**src/rtl/param_rr_enc.sv**
```systemverilog
// param_rr_enc: round-robin arbiter producing a registered binary grant index
// with a valid/ready handshake. A rotating priority pointer moves past every
// accepted grant, so each requester is served in turn.
//
// Ports:
//   clk         - clock, rising edge
//   rst_n       - asynchronous active-low reset
//   req         - request vector, bit i = requester i
//   grant_ready - consumer accepts the current grant
//   grant_valid - grant_idx holds a valid grant
//   grant_idx   - binary index of the granted requester (registered)

// Combinational arb(req, ptr): first set request scanning from ptr upward,
// wrapping modulo req_width. One candidate slot per priority position k.
module param_rr_enc_arb #(
  parameter int req_width = 4,
  parameter int idx_width = 2
) (
  input  logic [req_width-1:0] req,
  input  logic [idx_width-1:0] ptr,
  output logic                 found,
  output logic [idx_width-1:0] idx
);
  localparam logic [idx_width:0] RW = (idx_width+1)'(req_width);

  logic [req_width-1:0][idx_width-1:0] cand;
  logic [req_width-1:0]                hit;
  // seen[k]: some candidate at priority 0..k-1 already hit
  logic [req_width:0]                  seen;
  logic [req_width:0][idx_width-1:0]   acc;

  assign seen[0] = 1'b0;
  assign acc[0]  = '0;

  for (genvar k = 0; k < req_width; k++) begin : g_slot
    logic [idx_width:0] sum;
    // ptr + k < 2*req_width, so a single conditional subtract wraps it
    assign sum       = {1'b0, ptr} + (idx_width+1)'(k);
    assign cand[k]   = (sum >= RW) ? idx_width'(sum - RW) : sum[idx_width-1:0];
    assign hit[k]    = req[cand[k]];
    assign seen[k+1] = seen[k] | hit[k];
    assign acc[k+1]  = acc[k] | ({idx_width{hit[k] & ~seen[k]}} & cand[k]);
  end

  assign found = seen[req_width];
  assign idx   = acc[req_width];
endmodule

module param_rr_enc #(
  parameter int req_width = 4,
  parameter int idx_width = 2
) (
  input  logic                 clk,
  input  logic                 rst_n,
  input  logic [req_width-1:0] req,
  input  logic                 grant_ready,
  output logic                 grant_valid,
  output logic [idx_width-1:0] grant_idx
);
  typedef enum logic {IDLE, GRANT} state_t;

  state_t               state_q, state_d;
  logic [idx_width-1:0] idx_q, idx_d;
  logic [idx_width-1:0] ptr_q, ptr_d;
  logic [idx_width-1:0] ptr_adv;
  logic                 found_cur, found_adv;
  logic [idx_width-1:0] arb_cur, arb_adv;

  // Pointer after accepting idx_q; explicit wrap keeps non-power-of-two
  // widths in range.
  assign ptr_adv = (idx_q == idx_width'(req_width-1)) ? '0 : idx_q + 1'b1;

  // Fresh arbitration from the current pointer (IDLE)
  param_rr_enc_arb #(.req_width(req_width), .idx_width(idx_width)) u_arb_cur (
    .req(req), .ptr(ptr_q), .found(found_cur), .idx(arb_cur)
  );

  // Back-to-back arbitration from the post-accept pointer (GRANT + ready)
  param_rr_enc_arb #(.req_width(req_width), .idx_width(idx_width)) u_arb_adv (
    .req(req), .ptr(ptr_adv), .found(found_adv), .idx(arb_adv)
  );

  always_ff @(posedge clk or negedge rst_n) begin
    if (!rst_n) begin
      state_q <= IDLE;
      idx_q   <= '0;
      ptr_q   <= '0;
    end else begin
      state_q <= state_d;
      idx_q   <= idx_d;
      ptr_q   <= ptr_d;
    end
  end

  always_comb begin
    state_d = state_q;
    idx_d   = idx_q;
    ptr_d   = ptr_q;
    case (state_q)
      IDLE: begin
        if (found_cur) begin
          idx_d   = arb_cur;
          state_d = GRANT;
        end
      end
      GRANT: begin
        // Without ready the grant is frozen, whatever req does
        if (grant_ready) begin
          ptr_d = ptr_adv;
          if (found_adv) idx_d   = arb_adv;
          else           state_d = IDLE;
        end
      end
      default: state_d = IDLE;
    endcase
  end

  assign grant_valid = (state_q == GRANT);
  assign grant_idx   = idx_q;
endmodule

```
**config.mk**
```make
export PLATFORM = ihp-sg13g2
export DESIGN_NAME = param_rr_enc
export DESIGN_NICKNAME = d
export VERILOG_FILES = /design/src/rtl/param_rr_enc.sv
export SDC_FILE = /design/constraint.sdc
export NUM_CORES = 1
export LEC_CHECK = 0
export BUFFER_PORTS_ARGS = -buffer_cell sg13g2_buf_4
export CORE_AREA = 20 20 83 86
export CTS_CLUSTER_SIZE = 4
export DETAILED_ROUTE_END_ITERATION = 7
export DIE_AREA = 0 0 103 106
export PLACE_DENSITY_LB_ADDON = 0.08
export SLEW_MARGIN = 20
export SYNTH_ARGS = -nofsm -noshare
export SYNTH_HDL_FRONTEND = slang
export SYNTH_SLANG_ARGS = --single-unit
```
**constraint.sdc**
```tcl
create_clock -name clk -period 2 [get_ports clk]
set_input_delay 0.2 -clock clk [delete_from_list [all_inputs] [get_ports clk]]
set_output_delay 0.2 -clock clk [all_outputs]
set_load 0.01 [all_outputs]
```
==> run_results.csv, run 1 <==
group,metric,value,unit
run_status,outcome,"finished clean",
placement,hpwl,1438,um
synthesis,synth_xor_area_frac,0,
min_path,hp-class,"in -> reg",
sta,finalSetupViolations,0,
sta,finalCritPeriodShare,0.4917,
worst_setup_path,path_common_cell,"o21ai_1",
synthesis,synthMuxAreaShare,0,
sta,clock.fmax,1017,MHz
die,taps,0,
placement,portBuffers,9,
synthesis,synth-seq-cells,5,
global_route,antenna_found_initial,0,
sta,relSlewSlack,0.9245,
sta,fin_skew,0.002683,ns
worst_setup_path,required,2.02,ns
clocking,root_buffer,"buf_2",
worst_setup_path,cp_cell_sequence,"nor2b_1 > nand2_1 > a221oi_1 > o21ai_1 > o21ai_1",
sta,hold_viol,0,
sta,worstMarginPinSlew,0.1894,ns
synthesis,synth_top_area_cell,"dfrbpq_1",
synthesis,yosysWarnings,1,
cells_and_area,antennaDiodeCount,0,
detailed_routing,wirelength,1758,um
detailed_routing,wl_per_cell,24.08,um
clocking,htreeDepth,1,
cells_and_area,multi_input_area,466.3,um2
detailed_routing,wirelength_metal2,983,um
clocking,holdBufCountCts,0,
detailed_routing,ant_nets,0,
detailed_routing,dr.first_iter.drc_count,14,
synthesis,synth-simple-area-share,0.3367,
worst_setup_path,start_kind,"flop",
sta,fin_tns_setup,0,ns
worst_setup_path,arrival,1.00,ns
cells_and_area,syn2layout_area_growth,24.26,%
synthesis,synth_comb_area_leader,"simple AND/OR/NAND/NOR gates",
cells_and_area,seqCellArea,244.9,um2
clocking,postCtsSetupBuffers,0,
cells_and_area,drive_above_1_share,0.1781,
power,p_per_area,393.0,nW/um2
synthesis,synth_common_cells,"o21ai_1, nand2_1, nor2b_1",
detailed_routing,drtPass1Iterations,4,
worst_setup_path,crit_type,"reg -> reg",
run,cap_violations,0,
worst_setup_path,critPathTopFamily,"compound AO/OA/AOI/OAI gates",
global_route,gr-total-overflow,0,
cells_and_area,fill_cells,280,
power,p_leak,180.3,nW
synthesis,synth_cell_types,16,
synthesis,syn_inst,58,
synthesis,synthesis.nets,65,
synthesis,synth_area_leaders,"dfrbpq_1, o21ai_1, a221oi_1",
detailed_routing,drc,0,
detailed_routing,via_per_inst,6.178,
clocking,cts_sinks,5,
global_route,grt_pass1_vias,487,
worst_setup_path,crit_buf_inv,0,
detailed_routing,wl_metal4,0,um
placement,gp_congestion,0.4733,
global_route,grt_start_max_net_pins,9,
die,dieHeight,106,um
power,ir_drop,0.7258,mV
clocking,cts_buffers,3,
synthesis,avgSynthCellArea,12.64,um2
global_route,grt_pass1_wl,2851,um
synthesis,ys_seq_area_frac,0.3342,
sta,rsz0062_at_grt,"false",
die,core_area,3774,um2
detailed_routing,dr_total_vias,451,
synthesis,synth_most_common_cell,"o21ai_1",
global_route,grtUsageTotal,0.02389,
die,die_x,103,um
clocking,clock_latency,0.14,ns
clocking,clk_path_buf_depth,2,
worst_setup_path,path_max_fanout,5,
die,rows,16,
detailed_routing,wl_metal3,774,um
worst_setup_path,max_stage_delay,0.23,ns
sta,slew_violations,0,
cells_and_area,final_util,0.2413,
synthesis,synth_area,733.0,um2
die,start_util,0.1942,
synthesis,synth_top_flop_cell,"dfrbpq_1",
worst_setup_path,cp-end-kind,"flop",
synthesis,synth_compound_area_frac,0.2994,
die,pin_count,10,
synthesis,synth_top_area_frac,0.3342,
die,die-area,10920,um2
worst_setup_path,slowest_stage,"dfrbpq_1",
cells_and_area,nNetsFinal,81,
sta,drv_fanout,0,
sta,min_period,0.9835,ns
clocking,cts_resized,0,
clocking,cts_tree,"built",
clocking,cts.clk_slew.worst_paths,0.04,ns
-- stage by stage --
| step | cells | area [um2] | power [mW] | setup WS, ns | hold WS [ns] |
|---|---|---|---|---|---|
| detailed placement | 69 | 878.2 | 0.3043 | 0.9865 | 0.3131 |
| global route | 73 | 910.8 | 0.3840 | 0.8954 | 0.2161 |
| floorplan | 58 | 733.0 | 0.2506 | 1.169 | 0.2738 |
| CTS | 73 | 910.8 | 0.3600 | 1.017 | 0.2120 |
| global placement | 69 | 878.2 | 0.3114 | 0.9748 | 0.3118 |
| finish | 73 | 910.8 | 0.3580 | 1.017 | 0.2090 |
-- power breakdown --
group	switching [mW]	total [mW]	internal, mW
logic	0.0603	0.118	0.0574
registers	0.0205	0.184	0.163
clock network	0.0253	0.0564	0.0309
-- sequential cells by signal (all words and copies together) (netlist names) --
name,flops
grant_valid,1
ptr_q,2
grant_idx,2
-- layout by cell type (no fill, tap or decap), drive strengths merged, types with 4 or more instances in the layout --
cell,count
buf,14
o21ai,9
nand2,7
nor2b,7
inv,5
a21oi,5
dfrbpq,5
nor2,4
a221oi,4
nand3,4
-- cell families after synthesis --
group                  count (synthesis)
DFF                                    5
and+or+nand+nor                       28
buffers and inverters                  4
AOI/OAI and AO/OA                     21
-- area by class of cell --
cell class | count | share of cell area
Multi-Input combinational cell | 49 | 0.5120
Sequential cell | 5 | 0.2689
Timing Repair Buffer | 11 | 0.1594
Clock buffer | 3 | 0.02988
Inverter | 4 | 0.02390
Clock inverter | 1 | 0.005976
-- layer usage --
metal | GRT usage | share of wire | up-vias
Metal1 | - | - | 244
Metal4 | 0 | 0 | 0
Metal5 | 0 | 0 | -
Metal3 | 0.03588 | 0.44 | 0
Metal2 | 0.06391 | 0.56 | 207
-- path summary, 6_finish.rpt --
| path | from | slack [ns] | end | depth (start not counted) |
|---|---|---|---|---|
| max | ptr_q[0] | 1.02 | grant_idx[1] | 5 |
| min | grant_ready | 0.21 | grant_valid | 2 |
| max reg2reg | ptr_q[0] | 1.02 | grant_idx[1] | 5 |
| min reg2reg | grant_idx[1] | 0.32 | grant_idx[1] | 2 |
| max in group asynchronous | rst_n | 1.73 | grant_idx[0] | 1 |
| min in group asynchronous | rst_n | 0.25 | grant_valid | 1 |
Note: power is estimated with default switching activity, not from simulation.
==> run 2: changes to the inputs <==
Settings changed: ABC_AREA set to 1.
Clock period 2 ns to 0.9 ns, I/O delays scaled along.
==> run 2 against run 1 <==
The flow now finishes with violations (negative setup slack); register-to-register slack lost 1.2 ns; largest cell class unchanged; critical path type unchanged; combinational power grew to 17 times the previous value; global-route usage grew 1.7 points; sequential share of layout area shrank 13 points; sequential power grew to 3.1 times the previous value; final cell count grew 140%; via count grew 100%; non-clock buffer count grew 31; utilization grew 24 points; first-iteration DRC count grew 86%; critical path depth grew 5; clock skew grew 0.0012 ns.
==> run_results.csv, run 2 <==
group,metric,value,unit
sta,drv_fanout,0,
cells_and_area,syn2layout_area_growth,26.26,%
cells_and_area,multi_input_area,1022,um2
sta,fin_hold_ws,0.1404,ns
synthesis,syn_inst,135,
detailed_routing,wl_metal3,1355,um
cells_and_area,drive_above_1_share,0.2978,
clocking,cts_tree,"built",
detailed_routing,ant_nets,0,
run_status,outcome,"complete, but fails checks",
power,ir_drop,17.04,mV
worst_setup_path,critPathCapture,"grant_idx[0]",
sta,hold_viol,0,
detailed_routing,wl_metal4,45,um
synthesis,synthesis.nets,142,
global_route,grt_start_max_net_pins,9,
sta,slew_violations,0,
clocking,clk_path_buf_depth,2,
clocking,cts_sinks,5,
synthesis,synth_area_leaders,"nand2_1, dfrbpq_1, nand2_2",
cells_and_area,final_common_cell,"nand2_1",
sta,worstMarginPinSlew,0.1900,ns
clocking,holdBufCountCts,0,
die,dieHeight,106,um
clocking,cts_buffers,3,
sta,clock.fmax,922.1,MHz
global_route,grt_pass1_wl,5061,um
die,die-area,10920,um2
clocking,htreeDepth,1,
worst_setup_path,ff2ff_path_depth,10,
cells_and_area,final_util,0.4808,
synthesis,ys_seq_area_frac,0.1705,
power,p_sw,1.281,mW
power,p_per_area,1519,nW/um2
sta,relSlewSlack,0.9242,
worst_setup_path,cp-end-kind,"flop",
sta,worst_slack,-0.1845,ns
placement,hpwl,2354,um
synthesis,synth-seq-cells,5,
placement,placedCellCount,169,
synthesis,synth_most_common_cell,"nand2_1",
sta,finalCritPeriodShare,1.205,
worst_setup_path,crit_type,"reg -> reg",
power,internal_power,1.476,mW
clocking,cts.clk_slew.worst_paths,0.04,ns
worst_setup_path,start_kind,"flop",
worst_setup_path,reg2reg_from,"ptr_q[0]",
synthesis,synth_common_cells,"nand2_1, nand2_2, inv_1",
power,seq_power_share,0.207,
die,taps,0,
synthesis,synth_cell_types,20,
detailed_routing,via_per_inst,5.079,
sta,rsz0062_at_grt,"true",
run_status,violations,"negative setup slack",
detailed_routing,dr_total_vias,904,
placement,gp_congestion,0.5012,
synthesis,synth_top_area_cell,"nand2_1",
detailed_routing,wirelength_metal2,1524,um
sta,min_period,1.084,ns
die,die_x,103,um
cells_and_area,nNetsFinal,186,
synthesis,synth_top_area_frac,0.2778,
worst_setup_path,worstReg2RegEnd,"grant_idx[0]",
global_route,gr-total-overflow,0,
detailed_routing,wirelength,2925,um
detailed_routing,drtPass1Iterations,4,
placement,portBuffers,9,
die,rows,16,
detailed_routing,wl_per_cell,16.43,um
die,pin_count,10,
cells_and_area,antennaDiodeCount,0,
placement,dpl_worst_slack,-0.1935,ns
global_route,grtUsageTotal,0.04046,
power,power.total,2.757,mW
synthesis,avgSynthCellArea,10.64,um2
worst_setup_path,arrival,1.12,ns
cells_and_area,seqCellArea,252.2,um2
sta,fin_skew,0.003920,ns
worst_setup_path,cp-startpoint,"ptr_q[0]",
worst_setup_path,r2r_setup_slack,-0.18,ns
worst_setup_path,required,0.94,ns
die,start_util,0.3808,
worst_setup_path,path_max_fanout,8,
power,p_leak,130.0,nW
cells_and_area,final_cell_mix,"nand2_1, buf_1, nand2_2",
sta,finalSetupViolations,3,
clocking,root_buffer,"buf_2",
clocking,clock_latency,0.15,ns
synthesis,yosysWarnings,1,
synthesis,synth_area,1437,um2
min_path,hp-class,"in -> async",
global_route,antenna_found_initial,0,
power,combinationalPowerShare,0.744,
die,core_area,3774,um2
power,p_sw_frac,0.4647,
cells_and_area,fill_cells,250,
power,clkPwrFrac,0.049,
global_route,grt_pass1_vias,908,
run,cap_violations,0,
cells_and_area,fin_cells,178,
detailed_routing,dr.first_iter.drc_count,26,
detailed_routing,drc,0,
synthesis,synth_top_flop_cell,"dfrbpq_1",
## run 2: through the flow
step	instance area (um2)	setup TNS, ns
CTS	1802	-0.4496
global placement	1695	-0.4104
floorplan	1442	-0.1674
finish	1814	-0.4511
global route	1814	-0.7695
detailed placement	1695	-0.4723
## run 2: logic make-up (layout without fill, tap and decap cells)
logic type	after synthesis	in the layout	synth area share
and+or+nand+nor	100	100	0.5808
xor gates and xnor gates	4	4	0.04040
AOI/OAI and AO/OA	9	9	0.05682
buffers and inverters	17	60	0.1515
DFF	5	5	0.1705
## run 2: routing by layer
| layer | global-route usage | up-vias | part of all wire |
|---|---|---|---|
| Metal4 | 0 | 0 | 0.015 |
| Metal2 | 0.1007 | 395 | 0.52 |
| Metal5 | 0 | - | 0 |
| Metal3 | 0.06616 | 10 | 0.46 |
| Metal1 | - | 499 | - |
## run 2: critical path: stages (launching register included)
cell,delay (ns)
dfrbpq_2,0.26
inv_8,0.05
nand2_1,0.04
nand2_2,0.05
nand2_1,0.05
nand2_2,0.08
nor2_2,0.10
nand3_1,0.09
a21oi_1,0.14
nor2_2,0.07
nor2b_2,0.04
## run 2: cell type report
type,instances,share of cell area
Timing Repair Buffer,42,0.2230
Multi-Input combinational cell,113,0.5630
Sequential cell,5,0.1390
Clock inverter,1,0.003000
Clock buffer,3,0.01500
Inverter,14,0.05700
## run 2: timing repair
item | CTS | global route
gates resized for setup | 11 | 2
setup endpoints to repair | 3 | 3
setup buffers | 4 | 1
pin swaps | 6 | 2
## run 2: power groups by stage
stage	Clock (mW)	Combinational, mW	Sequential [mW]
2_1_floorplan	0	1.46	0.538
3_3_place_gp	0	1.89	0.568
3_5_place_dp	0	1.90	0.575
4_1_cts	0.137	2.03	0.569
5_1_grt	0.145	2.31	0.585
6_report	0.135	2.05	0.570
## run 2: how the worst min path moves through the flow
stage | end | slack, ns | cells after the start
6_report | ptr_q[0] | 0.14 | 1
5_1_grt | ptr_q[0] | 0.13 | 1
4_1_cts | ptr_q[0] | 0.14 | 1
3_5_place_dp | ptr_q[1] | 0.29 | 1
3_3_place_gp | ptr_q[1] | 0.30 | 1
2_1_floorplan | grant_valid | 0.19 | 0
==> run 3: changes to the inputs <==
Settings changed: BUFFER_PORTS_ARGS -buffer_cell sg13g2_buf_4 to not set, DONT_BUFFER_PORTS set to 1.
==> run 3 against run 2 <==
The flow still finishes with violations (negative setup slack); register-to-register slack got worse by 0.03 ns; die area unchanged; first-iteration DRC count increased by 42%; critical path type unchanged; critical endpoint unchanged; highest routed layer is now Metal3.
==> run_results.csv, run 3 (same netlist as run 2, synthesis figures left out) <==
group,metric,value,unit
run_status,outcome,"complete, but fails checks",
run_status,violations,"negative setup slack",
detailed_routing,wl_per_cell,16.29,um
detailed_routing,dr.first_iter.drc_count,37,
worst_setup_path,reg2reg_from,"ptr_q[0]",
detailed_routing,drtPass1Iterations,4,
sta,relSlewSlack,0.9298,
cells_and_area,final_common_cell,"nand2_1",
sta,finalCritPeriodShare,1.233,
worst_setup_path,cp-end-kind,"flop",
detailed_routing,via_per_inst,4.989,
die,die_x,103,um
global_route,grt_pass1_vias,899,
global_route,metal3_usage,0.06287,
worst_setup_path,arrival,1.14,ns
sta,hold_viol,0,
worst_setup_path,ff2ff_path_depth,12,
cells_and_area,antennaDiodeCount,0,
sta,slew_violations,0,
die,dieHeight,106,um
clocking,cts_buffers,3,
sta,fin_tns_setup,-0.5239,ns
detailed_routing,drc,0,
run,cap_violations,0,
sta,clock.fmax,901.2,MHz
clocking,holdBufCountCts,0,
placement,portBuffers,0,
die,taps,0,
worst_setup_path,start_kind,"flop",
placement,hpwl,2369,um
cells_and_area,syn2layout_area_growth,16.54,%
die,rows,16,
clocking,cts_tree,"built",
clocking,cts_sinks,5,
global_route,grtUsageTotal,0.03892,
die,pin_count,10,
global_route,grt_start_max_net_pins,9,
cells_and_area,nNetsFinal,182,
global_route,grt_busiest_layer,"Metal2",
min_path,hp-class,"in -> async",
clocking,clk_path_buf_depth,2,
global_route,grt_pass1_wl,4788,um
sta,min_period,1.110,ns
global_route,metal4_usage,0,
sta,worstMarginPinSlew,0.1761,ns
clocking,root_buffer,"buf_2",
worst_setup_path,worstReg2RegEnd,"grant_idx[0]",
clocking,htreeDepth,1,
detailed_routing,wirelength,2834,um
clocking,clock_latency,0.15,ns
placement,gp_congestion,0.4902,
global_route,gr-total-overflow,0,
cells_and_area,final_cell_mix,"nand2_1, buf_1, nand2_2",
detailed_routing,ant_nets,0,
worst_setup_path,required,0.93,ns
cells_and_area,drive_above_1_share,0.2299,
die,core_area,3774,um2
sta,rsz0062_at_grt,"true",
detailed_routing,dr_total_vias,868,
sta,worst_slack,-0.2096,ns
clocking,cts.clk_slew.worst_paths,0.04,ns
global_route,grt.metal2_usage,0.09793,
worst_setup_path,path_max_fanout,8,
sta,fin_skew,0.006080,ns
die,start_util,0.3808,
cells_and_area,finish.instance_area,1675,um2
placement,place_area,1571,um2
die,die-area,10920,um2
sta,drv_fanout,0,
worst_setup_path,crit_type,"reg -> reg",
worst_setup_path,r2r_setup_slack,-0.21,ns
global_route,antenna_found_initial,0,
sta,finalSetupViolations,3,
-- run 3: timing repair --
action | CTS | global route
setup buffers | 3 | 2
pin swaps | 5 | 4
setup endpoints to repair | 3 | 3
resized for setup | 8 | 1
-- run 3: worst max-delay path by stage --
stage	start	to	slack, ns	cells after the start
2_1_floorplan	grant_idx[0]	grant_idx[0]	-0.11	11
3_3_place_gp	grant_idx[0]	grant_idx[0]	-0.19	12
3_5_place_dp	grant_idx[0]	grant_idx[0]	-0.19	12
4_1_cts	grant_idx[0]	grant_idx[0]	-0.19	13
5_1_grt	ptr_q[0]	grant_idx[0]	-0.30	9
6_report	ptr_q[0]	grant_idx[0]	-0.21	12
-- run 3: metrics by stage --
stage                     hold WS, ns  worst slack [ns]  std cells  utilization
after detailed placement       0.1893           -0.1919        165       0.4163
after global placement         0.1897           -0.1908        165       0.4163
final                         0.03301           -0.2096        174       0.4438
after floorplan                0.1870           -0.1056        135            -
after global routing          0.03063           -0.3023        174       0.4438
after CTS                     0.03894           -0.1902        172       0.4389
-- run 3: layout make-up --
class	instances	area, um2
fill	267	2099
multi-input combinational	113	1009
timing repair buffer	38	279.4
sequential	5	250.4
inverter	14	103.4
clock buffer	3	27.22
clock inverter	1	5.443
-- run 3: layer usage --
| metal | vias up | wire [um] |
|---|---|---|
| Metal1 | 491 | - |
| Metal2 | 377 | 1508 |
| Metal3 | 0 | 1325 |
| Metal4 | 0 | 0 |
| Metal5 | - | 0 |
-- run 3: critical path, stage by stage, from the launching register on --
cell and delay, ns:
dfrbpq_2 0.25, buf_1 0.10, nand2_2 0.04, nand2_2 0.06, nand2_2 0.04, nand2_2 0.07, nor2_2 0.09, nand2_2 0.06
nor2b_2 0.06, nor2_2 0.06, inv_2 0.04, nand2_2 0.04, nor2b_2 0.08
Power of run 3 is left out: the tool's default activity adds up to more than one toggle a clock period on the data nets, which glitch-free logic cannot reach.
